This run uses the IHP SG13G2 PDK with a modified .lib file. The gates' delay, capacitance and power values were changed, so the results differ from those of the original IHP SG13G2. The other PDK files (.lef, .gds, wire RC) are unchanged.

### config.mk
export PLATFORM = ihp-sg13g2
export DESIGN_NAME = tqvp_pwm_capture
export DESIGN_NICKNAME = d
export VERILOG_FILES = /design/src/rtl/tqvp_pwm_capture.sv
export SDC_FILE = /design/constraint.sdc
export NUM_CORES = 1
export LEC_CHECK = 0
export ABC_CLOCK_PERIOD_IN_PS = 2950
export BUFFER_PORTS_ARGS = -buffer_cell sg13g2_buf_2
export CORE_UTILIZATION = 50
export CTS_CLUSTER_SIZE = 6
export DETAILED_ROUTE_END_ITERATION = 6
export HOLD_SLACK_MARGIN = 0.05
export LIB_FILES = /design/modified/sg13g2_stdcell_typ_1p20V_25C.lib
export PLACE_DENSITY = 0.79
export REMOVE_ABC_BUFFERS = 1
export SYNTH_ARGS = -nofsm -noshare
export SYNTH_HDL_FRONTEND = slang
export SYNTH_SLANG_ARGS = --single-unit
### constraint.sdc
create_clock -name clk -period 2.95 [get_ports clk]
set_input_delay 0.1475 -clock clk [delete_from_list [all_inputs] [get_ports clk]]
set_output_delay 0.1475 -clock clk [all_outputs]
set_load 0.005 [all_outputs]
### src/rtl/tqvp_pwm_capture.sv
// rtl/tqvp_pwm_capture.sv - TinyQV PWM capture peripheral: measures high time and period of one ui_in pin
// Optional deglitch filter on the sampled input: define PWMCAP_FILTER_EN.
module tqvp_pwm_capture #(
  parameter int CNT_W = 16
) (
  input  logic       clk,
  input  logic       rst,
  input  logic [7:0] ui_in,
  output logic [7:0] uo_out,
  input  logic [3:0] address,
  input  logic       data_write,
  input  logic [7:0] data_in,
  output logic [7:0] data_out
);

  typedef enum logic [1:0] {
    S_IDLE      = 2'd0,
    S_WAIT_RISE = 2'd1,
    S_HIGH      = 2'd2,
    S_LOW       = 2'd3
  } state_t;

  localparam logic [CNT_W-1:0] CNT_MAX = '1;

  logic             en;
  logic [2:0]       pin_sel;
  logic             freeze;
  logic             sync1, sync2;
  logic             level_q, level_cur;
  logic             rise, fall;
  state_t           state, state_nxt;
  logic [CNT_W-1:0] cnt, cnt_nxt;
  logic [CNT_W-1:0] high_tmp, high_tmp_nxt;
  logic [CNT_W-1:0] high_r, period_r;
  logic             valid, ovf;
  logic             publish, ovf_set;
  logic             wr_ctrl, clr, pin_chg;
  logic [15:0]      high_ext, period_ext;
  logic             unused_bits;

  assign wr_ctrl     = data_write && (address == 4'd0);
  assign clr         = wr_ctrl && data_in[7];
  assign pin_chg     = wr_ctrl && (data_in[3:1] != pin_sel);
  assign unused_bits = &{1'b0, data_in[6:5]};

  // Control register; CLR (bit 7) is an action only and is never stored
  always_ff @(posedge clk or posedge rst) begin
    if (rst) begin
      en      <= 1'b0;
      pin_sel <= 3'd0;
      freeze  <= 1'b0;
    end else if (wr_ctrl) begin
      en      <= data_in[0];
      pin_sel <= data_in[3:1];
      freeze  <= data_in[4];
    end
  end

  // Two-flop synchronizer on the selected pin, plus the last accepted level for edge detection
  always_ff @(posedge clk or posedge rst) begin
    if (rst) begin
      sync1   <= 1'b0;
      sync2   <= 1'b0;
      level_q <= 1'b0;
    end else begin
      sync1   <= ui_in[pin_sel];
      sync2   <= sync1;
      level_q <= level_cur;
    end
  end

`ifdef PWMCAP_FILTER_EN
  logic hist1, hist2;

  // Sample history: the level only moves once three consecutive synchronized samples agree
  always_ff @(posedge clk or posedge rst) begin
    if (rst) begin
      hist1 <= 1'b0;
      hist2 <= 1'b0;
    end else begin
      hist1 <= sync2;
      hist2 <= hist1;
    end
  end

  assign level_cur = (sync2 == hist1 && hist1 == hist2) ? sync2 : level_q;
`else
  assign level_cur = sync2;
`endif

  assign rise = level_cur && !level_q;
  assign fall = !level_cur && level_q;

  // Measurement FSM next state; control writes and EN override the normal flow
  always_comb begin
    state_nxt    = state;
    cnt_nxt      = cnt;
    high_tmp_nxt = high_tmp;
    publish      = 1'b0;
    ovf_set      = 1'b0;
    case (state)
      S_IDLE: begin
        cnt_nxt = '0;
        if (en) state_nxt = S_WAIT_RISE;
      end
      S_WAIT_RISE: begin
        cnt_nxt = '0;
        if (rise) begin
          state_nxt = S_HIGH;
          cnt_nxt   = {{(CNT_W-1){1'b0}}, 1'b1};
        end
      end
      S_HIGH: begin
        if (cnt == CNT_MAX) begin
          ovf_set   = 1'b1;
          state_nxt = S_WAIT_RISE;
          cnt_nxt   = '0;
        end else begin
          cnt_nxt = cnt + 1'b1;
          if (fall) begin
            high_tmp_nxt = cnt;
            state_nxt    = S_LOW;
          end
        end
      end
      default: begin
        if (cnt == CNT_MAX) begin
          ovf_set   = 1'b1;
          state_nxt = S_WAIT_RISE;
          cnt_nxt   = '0;
        end else if (rise) begin
          publish   = !freeze;
          state_nxt = S_HIGH;
          cnt_nxt   = {{(CNT_W-1){1'b0}}, 1'b1};
        end else begin
          cnt_nxt = cnt + 1'b1;
        end
      end
    endcase
    if (!en) begin
      state_nxt = S_IDLE;
      cnt_nxt   = '0;
      publish   = 1'b0;
      ovf_set   = 1'b0;
    end
    if (clr || pin_chg) begin
      state_nxt = data_in[0] ? S_WAIT_RISE : S_IDLE;
      cnt_nxt   = '0;
      publish   = 1'b0;
      ovf_set   = 1'b0;
    end
  end

  // FSM state, running counter and captured high time
  always_ff @(posedge clk or posedge rst) begin
    if (rst) begin
      state    <= S_IDLE;
      cnt      <= '0;
      high_tmp <= '0;
    end else begin
      state    <= state_nxt;
      cnt      <= cnt_nxt;
      high_tmp <= high_tmp_nxt;
    end
  end

  // Published results and flags; CLR beats a same-cycle publish or overflow
  always_ff @(posedge clk or posedge rst) begin
    if (rst) begin
      high_r   <= '0;
      period_r <= '0;
      valid    <= 1'b0;
      ovf      <= 1'b0;
    end else if (clr) begin
      high_r   <= '0;
      period_r <= '0;
      valid    <= 1'b0;
      ovf      <= 1'b0;
    end else begin
      if (publish) begin
        high_r   <= high_tmp;
        period_r <= cnt;
        valid    <= 1'b1;
      end
      if (ovf_set) ovf <= 1'b1;
    end
  end

  assign high_ext   = 16'(high_r);
  assign period_ext = 16'(period_r);
  assign uo_out     = {5'b0, level_cur, ovf, valid};

  // Combinational register read mux
  always_comb begin
    data_out = 8'h00;
    case (address)
      4'd0:    data_out = {3'b0, freeze, pin_sel, en};
      4'd1:    data_out = {3'b0, state, level_cur, ovf, valid};
      4'd2:    data_out = high_ext[7:0];
      4'd3:    data_out = high_ext[15:8];
      4'd4:    data_out = period_ext[7:0];
      4'd5:    data_out = period_ext[15:8];
      default: data_out = 8'h00;
    endcase
  end

endmodule

### ihp-sg13g2_excerpts/config.mk
# Excerpt of ihp-sg13g2/config.mk
# The design's config.mk overrides what is set with ?=.
export DONT_USE_CELLS += \
sg13g2_lgcp_1 \
sg13g2_sighold \
sg13g2_slgcp_1 \
sg13g2_dfrbp_2
export CORE_MARGIN ?= 17.5
export PLACE_DENSITY ?= 0.65
export MIN_ROUTING_LAYER    ?= Metal2
export MAX_ROUTING_LAYER    ?= Metal5
### ihp-sg13g2_excerpts/tech.lef
# Excerpt of ihp-sg13g2/lef/sg13g2_tech.lef
LAYER Metal2
  TYPE ROUTING ;
  DIRECTION VERTICAL ;
  PITCH 0.48 ;
  WIDTH 0.20 ;
END Metal2
LAYER Metal3
  TYPE ROUTING ;
  DIRECTION HORIZONTAL ;
  PITCH 0.42 ;
  WIDTH 0.20 ;
END Metal3
LAYER Metal4
  TYPE ROUTING ;
  DIRECTION VERTICAL ;
  PITCH 0.48 ;
  WIDTH 0.20 ;
END Metal4
LAYER Metal5
  TYPE ROUTING ;
  DIRECTION HORIZONTAL ;
  PITCH 0.42 ;
  WIDTH 0.20 ;
END Metal5
# Excerpt of ihp-sg13g2/lef/sg13g2_stdcell.lef
SITE CoreSite
  CLASS CORE ;
  SIZE 0.48 BY 3.78 ;
END CoreSite
### ihp-sg13g2_excerpts/setRC.tcl
# Excerpt of ihp-sg13g2/setRC.tcl
# kohm/um and pF/um, for estimates until the routed wires are extracted.
set_layer_rc -layer Metal2 -resistance 2.53519E-03 -capacitance 1.69121E-04
set_layer_rc -layer Metal3 -resistance 1.54329E-03 -capacitance 1.82832E-04
set_layer_rc -layer Metal4 -resistance 6.31424E-04 -capacitance 1.66454E-04
set_layer_rc -layer Metal5 -resistance 6.84051E-04 -capacitance 8.57431E-05
set_wire_rc -signal -resistance 2.07259E-03 -capacitance 1.73072E-04
set_wire_rc -clock -resistance 2.48603E-03 -capacitance 1.44812E-04
### ihp-sg13g2_excerpts/modified/cells.lib
/* Modified .lib (not the original IHP SG13G2 values) */
/* Excerpt of the modified library that the flow read. Cells: for some kinds of gate, the type with
   the most instances after synthesis (run 1). Some cells of the worst setup path after synthesis
   (run 1) are included. Some of that path's arcs have their delay table, with only the index points
   near the path's slews and loads. Of an arc's conditions, only those that set its delay on the
   path are kept. Further tables are examples, with their first few index points only. Everything
   else is left out. */
/* /design/modified/sg13g2_stdcell_typ_1p20V_25C.lib (modified) */
library (sg13g2_stdcell_typ_1p20V_25C) {
  delay_model : table_lookup;
  capacitive_load_unit (1,pf);
  leakage_power_unit : "1pW";
  time_unit : "1ns";
  voltage_unit : "1V";
  nom_voltage : 1.2;
  power_lut_template (POWER_7x7ds1) {
    variable_1 : input_transition_time;
    variable_2 : total_output_net_capacitance;
  }
  lu_table_template (TIMING_DELAY_7x7ds1) {
    variable_1 : input_net_transition;
    variable_2 : total_output_net_capacitance;
  }
  power_lut_template (passive_POWER_7x1ds1) {
    variable_1 : input_transition_time;
  }
  cell (sg13g2_a22oi_1) {
    area : 10.8486;
    cell_leakage_power : 166.638;
    pin (Y) {
      direction : "output";
      function : "!((A1*A2)+(B1*B2))";
      timing () {
        related_pin : "A1";
        timing_sense : negative_unate;
        timing_type : combinational;
        cell_rise (TIMING_DELAY_7x7ds1) {
          index_1 ("0.0186, 0.0966, 0.174");
          index_2 ("0.001, 0.0234");
          values ( \
            "0.085439, 0.293169", \
            "0.129604, 0.345792", \
            "0.155868, 0.389595" \
          );
        }
      }
    }
    pin (A1) {
      direction : "input";
      capacitance : 0.00319672;
    }
    pin (A2) {
      direction : "input";
      capacitance : 0.00318856;
    }
    pin (B1) {
      direction : "input";
      capacitance : 0.00312901;
    }
    pin (B2) {
      direction : "input";
      capacitance : 0.00310585;
    }
  }
  cell (sg13g2_and2_1) {
    area : 9.072;
    cell_leakage_power : 143.114;
    pin (X) {
      direction : "output";
      function : "(A*B)";
      timing () {
        related_pin : "B";
        timing_sense : positive_unate;
        timing_type : combinational;
        cell_fall (TIMING_DELAY_7x7ds1) {
          index_1 ("0.0966, 0.174");
          index_2 ("0.001, 0.0234");
          values ( \
            "0.105155, 0.167418", \
            "0.130531, 0.19425" \
          );
        }
      }
    }
    pin (A) {
      direction : "input";
      capacitance : 0.00279682;
    }
    pin (B) {
      direction : "input";
      capacitance : 0.00278973;
    }
  }
  cell (sg13g2_buf_1) {
    area : 7.2576;
    cell_leakage_power : 111.42;
    pin (X) {
      direction : "output";
      function : "A";
    }
    pin (A) {
      direction : "input";
      capacitance : 0.00244446;
    }
  }
  cell (sg13g2_buf_8) {
    area : 23.5872;
    pin (X) {
      direction : "output";
      function : "A";
      timing () {
        related_pin : "A";
        timing_sense : positive_unate;
        timing_type : combinational;
        cell_fall (TIMING_DELAY_7x7ds1) {
          index_1 ("0.0186, 0.0966");
          index_2 ("0.001, 0.1872");
          values ( \
            "0.124821, 0.254596", \
            "0.198392, 0.330563" \
          );
        }
      }
    }
    pin (A) {
      direction : "input";
      capacitance : 0.00925104;
    }
  }
  cell (sg13g2_dfrbpq_1) {
    area : 48.9888;
    cell_leakage_power : 536.042;
    pin (Q) {
      direction : "output";
      function : "IQ";
      timing () {
        related_pin : "CLK";
        timing_sense : non_unate;
        timing_type : rising_edge;
        cell_rise (TIMING_DELAY_7x7ds1) {
          index_1 ("0.0186, 0.0966");
          index_2 ("0.001, 0.0234");
          values ( \
            "0.257915, 0.365567", \
            "0.319907, 0.428508" \
          );
        }
      }
    }
    pin (CLK) {
      direction : "input";
      capacitance : 0.00304665;
      internal_power () {
        rise_power (passive_POWER_7x1ds1) {
          index_1 ("0.0186, 0.0966, 0.174");
          values ( \
            "0.0142504, 0.013752, 0.0137861" \
          );
        }
      }
    }
    pin (D) {
      direction : "input";
      capacitance : 0.00156158;
    }
    pin (RESET_B) {
      direction : "input";
      capacitance : 0.00559533;
    }
    ff (IQ,IQN) {
      clear : "RESET_B'";
      clocked_on : "CLK";
      next_state : "D";
    }
  }
  cell (sg13g2_inv_1) {
    area : 5.4432;
    cell_leakage_power : 81.2741;
    pin (Y) {
      direction : "output";
      function : "!(A)";
      timing () {
        related_pin : "A";
        timing_sense : negative_unate;
        timing_type : combinational;
        cell_rise (TIMING_DELAY_7x7ds1) {
          index_1 ("0.0186, 0.0966, 0.174");
          index_2 ("0.001, 0.0234, 0.039");
          values ( \
            "0.0310527, 0.128194, 0.193487", \
            "0.0601484, 0.192342, 0.260236", \
            "0.0746835, 0.243155, 0.318968" \
          );
        }
      }
    }
    pin (A) {
      direction : "input";
      capacitance : 0.00255203;
    }
  }
  cell (sg13g2_mux2_1) {
    area : 18.144;
    cell_leakage_power : 266.046;
    pin (X) {
      direction : "output";
      function : "(!S*A0)+(S*A1)";
      internal_power () {
        related_pin : "S";
        rise_power (POWER_7x7ds1) {
          index_1 ("0.0186, 0.0966, 0.174");
          index_2 ("0.001, 0.0234");
          values ( \
            "0.00825986, 0.00860621", \
            "0.00817674, 0.00850552", \
            "0.00814835, 0.0084127" \
          );
        }
      }
    }
    pin (A0) {
      direction : "input";
      capacitance : 0.00266933;
    }
    pin (A1) {
      direction : "input";
      capacitance : 0.00276923;
    }
    pin (S) {
      direction : "input";
      capacitance : 0.0048483;
    }
  }
  cell (sg13g2_mux2_2) {
    area : 19.9584;
    pin (X) {
      direction : "output";
      function : "(!S*A0)+(S*A1)";
      timing () {
        related_pin : "S";
        timing_sense : positive_unate;
        timing_type : combinational;
        when : "(!A0 * A1)";
        cell_fall (TIMING_DELAY_7x7ds1) {
          index_1 ("0.0186, 0.0966");
          index_2 ("0.001, 0.0468, 0.078");
          values ( \
            "0.181103, 0.291337, 0.344155", \
            "0.225092, 0.335318, 0.388569" \
          );
        }
      }
    }
    pin (A0) {
      direction : "input";
      capacitance : 0.0026612;
    }
    pin (A1) {
      direction : "input";
      capacitance : 0.00276026;
    }
    pin (S) {
      direction : "input";
      capacitance : 0.00484049;
    }
  }
  cell (sg13g2_nand2_1) {
    area : 7.2576;
    cell_leakage_power : 75.5584;
    pin (Y) {
      direction : "output";
      function : "!(A*B)";
      internal_power () {
        related_pin : "B";
        rise_power (POWER_7x7ds1) {
          index_1 ("0.0186, 0.0966, 0.174");
          index_2 ("0.001, 0.0234");
          values ( \
            "0.00224424, 0.00241398", \
            "0.00206872, 0.00225736", \
            "0.00220257, 0.00218641" \
          );
        }
      }
    }
    pin (A) {
      direction : "input";
      capacitance : 0.00245304;
    }
    pin (B) {
      direction : "input";
      capacitance : 0.0025314;
    }
  }
  cell (sg13g2_nand4_1) {
    area : 10.8864;
    pin (Y) {
      direction : "output";
      function : "!(A*B*C*D)";
      timing () {
        related_pin : "D";
        timing_sense : negative_unate;
        timing_type : combinational;
        cell_fall (TIMING_DELAY_7x7ds1) {
          index_1 ("0.0966, 0.174, 0.3294");
          index_2 ("0.001, 0.0234, 0.039");
          values ( \
            "0.189302, 0.504574, 0.718437", \
            "0.22011, 0.545379, 0.760178", \
            "0.265333, 0.615986, 0.836187" \
          );
        }
      }
    }
    pin (A) {
      direction : "input";
      capacitance : 0.00244038;
    }
    pin (B) {
      direction : "input";
      capacitance : 0.00255879;
    }
    pin (C) {
      direction : "input";
      capacitance : 0.00257471;
    }
    pin (D) {
      direction : "input";
      capacitance : 0.00254944;
    }
  }
  cell (sg13g2_nor2_1) {
    area : 7.2576;
    cell_leakage_power : 51.4126;
    pin (Y) {
      direction : "output";
      function : "!(A+B)";
    }
    pin (A) {
      direction : "input";
      capacitance : 0.00316231;
    }
    pin (B) {
      direction : "input";
      capacitance : 0.00303582;
    }
  }
  cell (sg13g2_nor4_2) {
    area : 21.7728;
    pin (Y) {
      direction : "output";
      function : "!(A+B+C+D)";
      timing () {
        related_pin : "A";
        timing_sense : negative_unate;
        timing_type : combinational;
        cell_rise (TIMING_DELAY_7x7ds1) {
          index_1 ("0.174, 0.3294, 0.6408");
          index_2 ("0.001, 0.0468, 0.078");
          values ( \
            "0.229971, 0.647481, 0.925359", \
            "0.263906, 0.698961, 0.977748", \
            "0.303354, 0.785476, 1.07316" \
          );
        }
      }
    }
    pin (A) {
      direction : "input";
      capacitance : 0.00598924;
    }
    pin (B) {
      direction : "input";
      capacitance : 0.00594585;
    }
    pin (C) {
      direction : "input";
      capacitance : 0.00589894;
    }
    pin (D) {
      direction : "input";
      capacitance : 0.00575533;
    }
  }
  cell (sg13g2_o21ai_1) {
    area : 9.072;
    cell_leakage_power : 100.046;
    pin (Y) {
      direction : "output";
      function : "!((A1+A2)*B1)";
      timing () {
        related_pin : "A1";
        timing_sense : negative_unate;
        timing_type : combinational;
        cell_rise (TIMING_DELAY_7x7ds1) {
          index_1 ("0.0186, 0.0966, 0.174");
          index_2 ("0.001, 0.0234");
          values ( \
            "0.0882308, 0.295188", \
            "0.12586, 0.337962", \
            "0.150327, 0.37457" \
          );
        }
      }
    }
    pin (A1) {
      direction : "input";
      capacitance : 0.00293325;
    }
    pin (A2) {
      direction : "input";
      capacitance : 0.00290632;
    }
    pin (B1) {
      direction : "input";
      capacitance : 0.00279238;
    }
  }
  cell (sg13g2_or4_1) {
    area : 14.5152;
    cell_leakage_power : 81.9119;
    pin (X) {
      direction : "output";
      function : "(A+B+C+D)";
      timing () {
        related_pin : "A";
        timing_sense : positive_unate;
        timing_type : combinational;
        cell_rise (TIMING_DELAY_7x7ds1) {
          index_1 ("0.0186, 0.0966");
          index_2 ("0.001, 0.0234");
          values ( \
            "0.077007, 0.156398", \
            "0.126118, 0.205335" \
          );
        }
      }
    }
    pin (A) {
      direction : "input";
      capacitance : 0.00212204;
    }
    pin (B) {
      direction : "input";
      capacitance : 0.00204766;
    }
    pin (C) {
      direction : "input";
      capacitance : 0.0020208;
    }
    pin (D) {
      direction : "input";
      capacitance : 0.00195348;
    }
  }
  cell (sg13g2_tielo) {
    area : 7.2576;
    cell_leakage_power : 53.2202;
    pin (L_LO) {
      direction : "output";
      function : "0";
    }
  }
  cell (sg13g2_xor2_1) {
    area : 14.5152;
    cell_leakage_power : 184.817;
    pin (X) {
      direction : "output";
      function : "(A^B)";
      timing () {
        related_pin : "A";
        timing_sense : non_unate;
        timing_type : combinational;
        cell_rise (TIMING_DELAY_7x7ds1) {
          index_1 ("0.0186, 0.0966, 0.174");
          index_2 ("0.001, 0.0234, 0.039");
          values ( \
            "0.118627, 0.385147, 0.567687", \
            "0.176426, 0.452009, 0.635143", \
            "0.211797, 0.508293, 0.692959" \
          );
        }
      }
    }
    pin (A) {
      direction : "input";
      capacitance : 0.00557291;
    }
    pin (B) {
      direction : "input";
      capacitance : 0.00498154;
    }
  }
}
# results with the modified .lib
Word-level counts from Yosys, hierarchy flattened

Cells that the tools add are included.

Input port bits: 23
Register bits: 76

Magnitude comparators: 1
Bitwise gates (word level): 1
Add/subtract/negate cells: 1
Muxes and demuxes: 35
Equality and inequality tests: 10
Reductions and logical operators: 16

Operator list:

| cell                                               | count |
|---|---|
| two-way mux 16 bit                                 | 9 |
| one-hot mux 16 bit (3 select lines)                | 1 |
| one-hot mux 8 bit (6 select lines)                 | 1 |
| adder 16 x 1 -> 16 bit, second input constant      | 1 |
| == test 16 bit, second input constant              | 1 |
| two-way mux 1 bit                                  | 16 |
| two-way mux 2 bit                                  | 6 |
| == test 4 x 2 -> 1 bit, second input constant      | 2 |
| == test 4 x 3 -> 1 bit, second input constant      | 2 |
| one-hot mux 2 bit (3 select lines)                 | 1 |
| logical AND 1 bit                                  | 5 |
| inequality test 5 bit, second input constant       | 1 |
| == test 4 x 1 -> 1 bit, second input constant      | 1 |
| zero test 4 bit                                    | 1 |
| < comparator 3 x 4 -> 1 bit, second input constant | 1 |
| nonzero test 2 bit                                 | 2 |
| binary-select mux 1 bit (select 3 bit)             | 1 |
| zero test 1 bit                                    | 3 |
| inequality test 3 bit                              | 1 |
| AND reduction 3 bit                                | 1 |
| OR reduction 3 bit                                 | 1 |
| == test 2 x 1 -> 1 bit, second input constant      | 1 |
| == test 2 bit, second input constant               | 1 |
| zero test 2 bit                                    | 1 |
| other kinds (3)                                    | 3 |

Depth between registers and ports, before layout

Gate-level depths: netlist (run 1).

Word-level depth: 9
Mapped depth: 8
Gate-level depth less buffers: 5

Least setup slack after synthesis (run 1)

OpenSTA, ideal clock, no wires.

Path kind: register to register
Start: register cnt[0]
End: register high_tmp[0]
Data required time: 2.737 ns
Period minus slack after synthesis: 2.293 ns
Path buffers: 2
Slack: 0.657 ns
Library setup time: 0.213 ns
Stages on the path, launching flop included: 8
Arrival: 2.080 ns
Path through: dfrbpq_1 -> nand4_1 -> nor4_2 -> nand2_2 -> and2_1 -> buf_8 -> buf_8 -> mux2_2

Cells in the longest elaborated chain, start to end: 3

RTL lines:

| element                       | RTL line | source |
|---|---|---|
| start, declared               | 32       | `logic [CNT_W-1:0] cnt, cnt_nxt;` |
| start signal, assigned        | 162      | `cnt <= cnt_nxt;` |
| == test 16 bit                | 114      | `if (cnt == CNT_MAX) begin` |
| NOT 1 bit (no line)           | --       |  |
| AND reduction 3 bit (no line) | --       |  |
| end signal, assigned          | 163      | `high_tmp <= high_tmp_nxt;` |
| end, declared                 | 33       | `logic [CNT_W-1:0] high_tmp, high_tmp_nxt;` |

Several ways; a longest one is shown, not always the timed one.
A chain may end at the register's enable or synchronous reset.

Final worst setup path (run 1)

Start: register cnt[7]
End: register high_tmp[6]

Cells in the longest elaborated chain, start to end: 3

RTL lines:

| element                       | RTL line |
|---|---|
| == test 16 bit                | 114 |
| NOT 1 bit (no line)           | -- |
| AND reduction 3 bit (no line) | -- |

No other way between the ends.

Cells and area after synthesis (run 1), for the excerpt's cell types

Cells by type:

| library cell                  | count | area of all instances (sq um) |
|---|---|---|
| nand2_1                       | 87    | 631.4 |
| dfrbpq_1                      | 76    | 3723.1 |
| o21ai_1                       | 33    | 299.4 |
| mux2_1                        | 24    | 435.5 |
| nor2_1                        | 19    | 137.9 |
| buf_1                         | 17    | 123.4 |
| xor2_1                        | 13    | 188.7 |
| a22oi_1                       | 9     | 97.6 |
| inv_1                         | 6     | 32.7 |
| nand4_1                       | 5     | 54.4 |
| and2_1                        | 3     | 27.2 |
| buf_8                         | 2     | 47.2 |
| nor4_2                        | 2     | 43.5 |
| mux2_2                        | 1     | 20.0 |
| or4_1                         | 1     | 14.5 |
| tielo                         | 1     | 7.3 |
| types not in the excerpt (15) | 49    | 731.2 |
| total                         | 348   | 6615.0 |

Worst setup path after synthesis (run 1), arc by arc

OpenSTA, ideal clock, no wires.

Path kind: register to register
Launch clock arrival: 0.0000 ns

Arcs:

| library cell | pins     | edges        | slew at the input (ns) | load capacitance (pF) | arc delay (ns) |
|---|---|---|---|---|---|
| dfrbpq_1     | CLK -> Q | rise -> rise | 0.0000                 | 0.0229                | 0.3482 |
| nand4_1      | D -> Y   | rise -> fall | 0.1670                 | 0.0124                | 0.3828 |
| nor4_2       | A -> Y   | fall -> rise | 0.3162                 | 0.0186                | 0.4277 |
| nand2_2      | B -> Y   | rise -> fall | 0.3525                 | 0.0087                | 0.2047 |
| and2_1       | B -> X   | fall -> fall | 0.1335                 | 0.0091                | 0.1400 |
| buf_8        | A -> X   | fall -> fall | 0.0448                 | 0.0331                | 0.1721 |
| buf_8        | A -> X   | fall -> fall | 0.0569                 | 0.0480                | 0.1940 |
| mux2_2       | S -> X   | fall -> fall | 0.0683                 | 0.0016                | 0.2105 |

Arrival: 2.0799 ns
Data required time: 2.7370 ns
Slack: 0.6571 ns

# results with the modified .lib
==> impl_metrics.csv, run 1 <==
group,metric,value,unit
critical_path,required,3510,ps
sta,slew_violations,0,
routing,drt_first_pass_iters,4,
logic_synthesis,yosysSeqAreaShare,56.28,%
die,fp-row-count,30,
logic_synthesis,synth.distinct_cells,31,
critical_path,r2r_start,"cnt[7]",
logic_synthesis,syn_area,6615,um^2
global_routing,antenna_found_initial,0,
routing,drtIter0Drc,212,
sta,hold_slack,108.5,ps
run_status,violations,"max-fanout violations",
critical_path,rrSetupSlack,180,ps
min_path,hp-class,"input port to register",
routing,metal2_length,7.170,mm
cells_and_area,drive_gt1_share,14.25,%
global_routing,grt_pass1_vias,2901,
global_routing,grt_max_degree,17,
routing,dr_wl_metal3,4.829,mm
routing,drt-total-wl,12.78,mm
clock_network,cts_tree,"done",
logic_synthesis,synthCells,348,
critical_path,cp-end-kind,"register",
sta,fin_skew,6.889,ps
clock_network,htree_num_levels,4,
logic_synthesis,synthFlopType,"dfrbpq_1",
sta,setup_violations,0,
cells_and_area,instances_no_fill,449,
die,start_util,50.85,%
die,pin_count,39,
die,tapCellCount,0,
cells_and_area,antenna_cells,0,
placement,dp_slack,5.709,ps
logic_synthesis,ys.warnings.count,1,
global_routing,grt_pass1_wl,20.02,mm
sta,fin_setup_tns,0,ps
sta,rsz0062_at_grt,"false",
routing,post_drt_via_cell_ratio,6.445,
sta,fmax,360.4,MHz
clock_network,clk_path_buf_depth,2,
critical_path,worst_ep_arrival_time,3340,ps
critical_path,cp-start-kind,"register",
clock_network,cts_sinks,76,
clock_network,cts_buffers,17,
sta,hold_viol,0,
clock_network,root_buffer,"buf_4",
power,p_leak,0.3566,uW
min_path,hold_start,"data_write",
sta,fin_crit_sh,94.05,%
global_routing,grt-ovfl-total,0,
sta,fin_crit,2775,ps
cells_and_area,synthToLayoutAreaGrowth,17.50,%
clock_network,clk_pin_slew,80,ps
sta,tightest_slew,613.9,ps
die,die_w,150.0,um
placement,numPortBuffers,31,
sta,fin_ws,175.5,ps
die,fp.dieH,150.0,um
routing,wl_per_cell,28.47,um
die,design.core.area,13010,um^2
placement,place_congestion,0.4459,
routing,wl_metal4,783,um
logic_synthesis,syn-mean-instance-area,19.01,um^2
flow_run,maxCapViolations,0,
cells_and_area,nets,470,
sta,relSlewSlack,75.52,%
power,p_per_area,355.4,nW/um^2
critical_path,crit_fanout,8,
power,fin_total_pwr,2763,uW
clock_network,clkLatencyLatePin,760,ps
critical_path,crit_type,"register to register",
routing,drtAntennaViolNets,0,
sta,drv_fanout,1,
placement,hpwl,9.388,mm
critical_path,startpoint,"cnt[7]",
power,irDropWorstVdd,3.578,mV
routing,vias,2894,
routing,drt_drc_violations_left,0,
global_routing,track_usage,8.088,%
logic_synthesis,ys_ff_latch,76,
die,die_area,22510,um^2
placement,placed_cells,410,
run_status,outcome,"finished, violations left",
-- layer usage --
layer   global-route usage, %  part of all wire [%]  up-vias
Metal1                      -                     -     1454
Metal2                  22.24                    56     1355
Metal3                  11.01                    38       85
Metal4                 0.4502                   6.1        0
Metal5                      0                     0        -
-- stage by stage --
stage               utilization [%]  instance area, um^2
global placement              54.57                 7100
global route                  59.75                 7773
finish                        59.75                 7773
detailed placement            54.57                 7100
floorplan                         -                 6403
CTS                           59.44                 7733
-- report_power, final --
| part | internal, uW | total, uW | switching, uW |
|---|---|---|---|
| logic | 97.1 | 178 | 80.4 |
| clock network | 425 | 704 | 279 |
| registers | 1850 | 1880 | 27.0 |
| total | 2380 | 2760 | 386 |
-- sequential cells by signal (all words and copies together) (netlist names), 2 cells and up --
signal	flops
period_ext	16
pin_sel	3
high_tmp	16
high_ext	16
state	2
cnt	16
-- cell families after synthesis --
| family | synth area share (%) |
|---|---|
| simple gates | 17.12 |
| flops | 56.28 |
| compound gates | 7.483 |
| mux | 10.92 |
| buf+inv | 4.142 |
| xor+xnor | 3.950 |
| other cells | 0.1097 |
-- layout by cell type (no fill, tap or decap), types with 2 or more instances in the layout --
cell type,count
buf_1,51
nand2b_1,3
o21ai_1,33
inv_1,6
buf_8,18
nor4_2,2
a21o_1,3
a22oi_1,9
buf_2,40
xnor2_1,5
dlygate4sd3_1,12
xor2_1,13
and2_1,3
a21oi_1,5
nand2_1,87
mux4_1,7
nand3_1,9
nand4_1,5
mux2_1,24
nand3b_1,2
tielo,5
nor3_1,2
nor4_1,3
nor2_1,19
dfrbpq_1,75
-- cells in the mapped netlist (all sizes together) (6+ instances only) --
cell type,count,share of area (%)
a22oi,9,1.5
buf,25,3.6
dfrbpq,76,56
inv,6,0.49
mux2,25,6.9
mux4,7,4.0
nand2,88,9.7
nand3,9,1.2
nor2,19,2.1
o21ai,33,4.5
xor2,13,2.9
-- worst paths after layout --
path | cells after the start | endpoint
hold reg to reg | 0 | level_cur
hold / removal | 4 | ovf
setup / recovery | 7 | high_tmp[6]
max in group asynchronous | 5 | high_tmp[0]
setup reg to reg | 7 | high_tmp[6]
min in group asynchronous | 3 | cnt[11]
-- final cells by class --
type,count,area (um^2)
Clock buffer,21,428.2
Fill cell,640,5236
Inverter,6,32.66
Multi-Input combinational cell,240,2611
Sequential cell,76,3725
Tie cell,5,36.29
Timing Repair Buffer,101,939.9
-- what timing repair did --
item | 4_1_cts | 5_1_grt
resized for setup | 0 | 2
hold endpoints to repair | 10 | 0
endpoints found under the setup margin | 4 | 30
pin swaps | 1 | 4
hold buffers | 12 | 0
setup buffers | 1 | 5
-- worst max-delay path, stage by stage (launching register included) --
cell and delay, ps:
dfrbpq_1 440, nand4_1 430, nor4_2 400, buf_2 350, nand2_2 160, and2_1 280
buf_8 300, mux2_1 220
Power figures use the tool's default switching activity.
==> run 2: changes to the inputs <==
--- a/config.mk
+++ b/config.mk
@@ -12,7 +12,7 @@
 export DETAILED_ROUTE_END_ITERATION = 6
 export HOLD_SLACK_MARGIN = 0.05
 export LIB_FILES = /design/modified/sg13g2_stdcell_typ_1p20V_25C.lib
-export PLACE_DENSITY = 0.79
+export PLACE_DENSITY = 0.74
 export REMOVE_ABC_BUFFERS = 1
 export SYNTH_ARGS = -nofsm -noshare
 export SYNTH_HDL_FRONTEND = slang
==> constraint.sdc (replaced) <==
create_clock -name clk -period 2.95 [get_ports clk]
set_input_delay 0.295 -clock clk [delete_from_list [all_inputs] [get_ports clk]]
set_output_delay 0.295 -clock clk [all_outputs]
set_load 0.005 [all_outputs]
# results with the modified .lib
==> run 2 against run 1 <==
Effect of this change:
- worst setup slack improved by 46 ps
- via count fell by 2.2%
- sequential cell count did not move
- clock power barely moved
- final cell count did not move
- sequential share of layout area barely moved
- the run still ends with max-fanout violations unresolved
- die area did not move
- largest cell class unchanged
- power fell by 0.20%
- critical path type unchanged
==> impl_metrics.csv, run 2 (synthesis results as in run 1) <==
group,metric,value,unit
clock_network,root_buffer,"buf_4",
clock_network,cts_tree,"done",
cells_and_area,nets,470,
critical_path,crit_fanout,8,
routing,drt_first_pass_iters,4,
global_routing,antenna_found_initial,0,
cells_and_area,fin_area,7771,um^2
die,die_area,22510,um^2
critical_path,crit_type,"register to register",
sta,fin_crit,2729,ps
min_path,holdPathStages,3,
sta,slew_violations,0,
global_routing,track_usage,7.509,%
die,tapCellCount,0,
placement,placed_cells,418,
die,start_util,50.85,%
critical_path,required,3510,ps
clock_network,clk_pin_slew,90,ps
sta,setup_violations,0,
critical_path,worst_ep_arrival_time,3290,ps
sta,hold_viol,0,
run_status,outcome,"finished, violations left",
cells_and_area,utilization,59.74,%
sta,tightest_slew,576.1,ps
cells_and_area,instances_no_fill,449,
routing,drt-total-wl,12.02,mm
power,irDropWorstVdd,6.110,mV
routing,drt_drc_violations_left,0,
flow_run,maxCapViolations,0,
placement,numPortBuffers,31,
global_routing,grt-ovfl-total,0,
die,pin_count,39,
run_status,violations,"max-fanout violations",
placement,place_congestion,0.4355,
sta,fmax,366.4,MHz
cells_and_area,final_common_cell,"nand2_1",
sta,fin_setup_tns,0,ps
critical_path,cp-start-kind,"register",
global_routing,grt_pass1_wl,18.70,mm
clock_network,cts_sinks,76,
cells_and_area,synthToLayoutAreaGrowth,17.47,%
routing,vias,2830,
cells_and_area,antenna_cells,0,
clock_network,htree_num_levels,4,
critical_path,cp-end-kind,"register",
routing,post_drt_via_cell_ratio,6.303,
routing,wl_per_cell,26.77,um
die,fp.dieH,150.0,um
sta,fin_crit_sh,92.51,%
cells_and_area,final_cell_mix,"nand2_1 (87), dfrbpq_1 (76), buf_1 (55)",
critical_path,rr_worst_depth,7,
die,fp-row-count,30,
power,p_leak,0.3542,uW
sta,fin_skew,14.43,ps
power,p_per_area,354.8,nW/um^2
clock_network,ctsResizeCount,0,
clock_network,clk_path_buf_depth,2,
sta,hold_slack,80.26,ps
routing,drtAntennaViolNets,0,
cells_and_area,drive_gt1_share,13.81,%
clock_network,cts_buffers,17,
die,design.core.area,13010,um^2
placement,place_area,7172,um^2
clock_network,clkLatencyLatePin,760,ps
sta,relSlewSlack,77.02,%
die,die_w,150.0,um
global_routing,grt_max_degree,17,
global_routing,grt_pass1_vias,2854,
routing,drtIter0Drc,186,
sta,drv_fanout,1,
min_path,hp-class,"input port to register",
placement,hpwl,9.153,mm
[run 2: cell type report]
| type | count | area, um^2 |
|---|---|---|
| clock buffer | 21 | 428.2 |
| fill | 652 | 5238 |
| inverter | 6 | 32.66 |
| multi-input combinational | 240 | 2611 |
| sequential | 76 | 3723 |
| tie | 5 | 36.29 |
| timing repair buffer | 101 | 939.9 |
[run 2: where the power goes]
| part | switching (uW) | internal (uW) | total [uW] |
|---|---|---|---|
| clock | 280 | 424 | 705 |
| sequential | 27.3 | 1850 | 1880 |
| combinational | 78.5 | 91.9 | 170 |
| total | 386 | 2370 | 2760 |
[run 2: timing repair]
action                                 in CTS  in global routing
endpoints found under the hold margin       7                  2
hold buffers                                6                  3
setup endpoints to repair                   0                 18
setup buffers                               0                  1
[run 2: critical path, stage by stage (launching register included)]
cell,delay (ps)
dfrbpq_1,370
xor2_1,260
or4_1,320
a21o_1,270
nor4_2,480
buf_8,410
buf_2,300
o21ai_1,130
[run 2: path summary, 6_finish.rpt]
| path | slack [ps] | endpoint | from |
|---|---|---|---|
| worst min-delay path | 80 | freeze | data_write |
| worst max register to register | 220 | high_ext[2] | pin_sel[2] |
| max in group asynchronous | 910 | high_ext[4] | rst |
| worst max-delay path | 220 | high_ext[2] | pin_sel[2] |
| min in group asynchronous | 840 | cnt[0] | rst |
| worst min register to register | 360 | level_cur | sync1 |
[run 2: stage by stage]
step	power, uW	setup slack (ps)
4_1_cts	2760	40.59
5_1_grt	2834	-1.138
2_1_floorplan	2023	-95.29
3_3_place_gp	2083	78.32
6_report	2757	221.1
3_5_place_dp	2087	43.75
[run 2: metal layers]
metal	global-route usage (%)	routed length [um]	vias up	share of wire, %
Metal1	-	-	1461	-
Metal2	19.85	6602	1272	55
Metal3	11.17	4908	97	41
Metal4	0	507	0	4.2
Metal5	0	0	-	0
==> run 3: changes to the inputs <==
--- a/config.mk
+++ b/config.mk
@@ -7,6 +7,7 @@
 export LEC_CHECK = 0
 export ABC_CLOCK_PERIOD_IN_PS = 2950
 export BUFFER_PORTS_ARGS = -buffer_cell sg13g2_buf_2
+export CORE_MARGIN = 22
 export CORE_UTILIZATION = 50
 export CTS_CLUSTER_SIZE = 6
 export DETAILED_ROUTE_END_ITERATION = 6
# results with the modified .lib
==> run 3 against run 2 <==
Effect of this change:
- the run still ends with max-fanout violations unresolved
- critical path depth grew 1
- worst setup slack got worse by 8.8 ps
- combinational power is essentially flat
- routed wire length rose by 1.5%
- critical path type is now input port to register
- first-iteration DRC count is 25% lower
- clock power about the same
- critical endpoint is now high_ext[8]
- global-route usage fell by 0.71 points
- non-clock buffer count grew 3
==> impl_metrics.csv, run 3 (synthesis results as in run 1) <==
group,metric,value,unit
sta,hold_viol,0,
routing,vias,2780,
sta,drv_fanout,1,
power,p_leak,0.3485,uW
routing,drtAntennaViolNets,0,
sta,fin_crit_sh,92.80,%
die,pin_count,39,
cells_and_area,final_cell_mix,"nand2_1 (87), dfrbpq_1 (76), buf_1 (52)",
cells_and_area,nets,473,
critical_path,cp-start-kind,"input port",
clock_network,cts_sinks,76,
critical_path,crit_slowest_cell,"dlygate4sd3_1",
cells_and_area,instances_no_fill,452,
global_routing,grt-ovfl-total,0,
placement,numPortBuffers,31,
global_routing,grt_pass1_wl,19.32,mm
clock_network,clk_path_buf_depth,2,
placement,placed_cells,420,
cells_and_area,utilization,60.04,%
clock_network,root_buffer,"buf_4",
routing,drt-total-wl,12.21,mm
cells_and_area,fin_area,7811,um^2
power,p_per_area,353.2,nW/um^2
placement,dp_slack,60.19,ps
global_routing,grt_use_metal3,9.977,%
clock_network,cts_tree,"done",
die,start_util,50.85,%
die,fp.dieH,159.0,um
critical_path,rrSetupSlack,210,ps
global_routing,grtUsagemetal4,0,%
power,fin_total_pwr,2759,uW
global_routing,top_usage_layer,"Metal2",
critical_path,crit_type,"input port to register",
clock_network,cts_buffers,17,
global_routing,antenna_found_initial,0,
min_path,hp-class,"input port to async pin",
clock_network,htree_num_levels,4,
global_routing,grt_pass1_vias,2867,
cells_and_area,synthToLayoutAreaGrowth,18.07,%
global_routing,grt_max_degree,17,
cells_and_area,antenna_cells,0,
sta,slew_violations,0,
die,die_area,25290,um^2
critical_path,worst_ep_arrival_time,3300,ps
clock_network,clk_pin_slew,80,ps
power,irDropWorstVdd,3.495,mV
routing,drt_first_pass_iters,4,
sta,rsz0062_at_grt,"false",
placement,place_congestion,0.4945,
global_routing,gr-usage-metal2,18.20,%
sta,fmax,365.3,MHz
sta,relSlewSlack,75.12,%
routing,wl_per_cell,27.00,um
routing,drt_drc_violations_left,0,
die,tapCellCount,0,
run_status,outcome,"finished, violations left",
sta,fin_skew,6.627,ps
critical_path,required,3510,ps
sta,tightest_slew,623.8,ps
critical_path,path_cells,"dlygate4sd3_1 > buf_2 > xor2_1 > or4_1 > a21o_1 > nor4_2 > buf_1 > o21ai_1",
die,die_w,159.0,um
cells_and_area,drive_gt1_share,14.82,%
die,design.core.area,13010,um^2
sta,fin_ws,212.3,ps
cells_and_area,final_common_cell,"nand2_1",
cells_and_area,fillerInstances,660,
flow_run,maxCapViolations,0,
clock_network,clkLatencyLatePin,770,ps
routing,drtIter0Drc,139,
sta,setup_violations,0,
die,fp-row-count,30,
routing,post_drt_via_cell_ratio,6.150,
placement,hpwl,9.261,mm
critical_path,cpPeakStageDelay,730,ps
critical_path,path_buf_inv,3,
placement,place_area,7194,um^2
critical_path,cp-end-kind,"register",
global_routing,track_usage,6.795,%
critical_path,crit_fanout,8,
critical_path,cp_top_family,"buffers and inverters",
sta,fin_crit,2738,ps
run_status,violations,"max-fanout violations",
==> run 3: worst paths after layout <==
path / from / depth (start not counted) / end
min reg2reg: sync1 / 0 / level_cur
min in group clk: data_in[7] / 4 / ovf
max in group asynchronous: rst / 4 / high_ext[10]
max: data_in[1] / 8 / high_ext[8]
max reg2reg: cnt[9] / 7 / high_ext[8]
min: rst / 2 / period_ext[1]
==> run 3: cell type report <==
class,instances,area [um^2],share of cell area [%]
tie,5,36.29,0.4646
multi-input combinational,240,2611,33.43
inverter,6,32.66,0.4181
sequential,76,3723,47.67
timing repair buffer,104,979.8,12.54
clock buffer,21,428.2,5.482
==> run 3: routing by layer <==
layer | wire [um] | share of wire (%)
Metal2 | 6971 | 57
Metal3 | 4896 | 40
Metal4 | 338 | 2.8
Metal5 | 0 | 0
==> run 3: through the flow <==
stage | hold slack (ps) | setup TNS [ps]
CTS | 57.20 | 0
finish | 62.81 | 0
global route | 54.00 | 0
detailed placement | 316.9 | 0
global placement | 320.8 | 0
floorplan | 309.2 | -7242
==> run 3: power by group <==
group / internal (uW) / total [uW] / switching, uW
sequential: 1850 / 1880 / 28.1
clock: 425 / 706 / 280
combinational: 94.6 / 171 / 76.6
total: 2370 / 2760 / 385
==> run 3: repair_timing <==
item,4_1_cts,5_1_grt
hold buffers,9,1
endpoints found under the setup margin,0,23
gates resized for setup,0,1
setup buffers,0,1
hold endpoints to repair,7,1
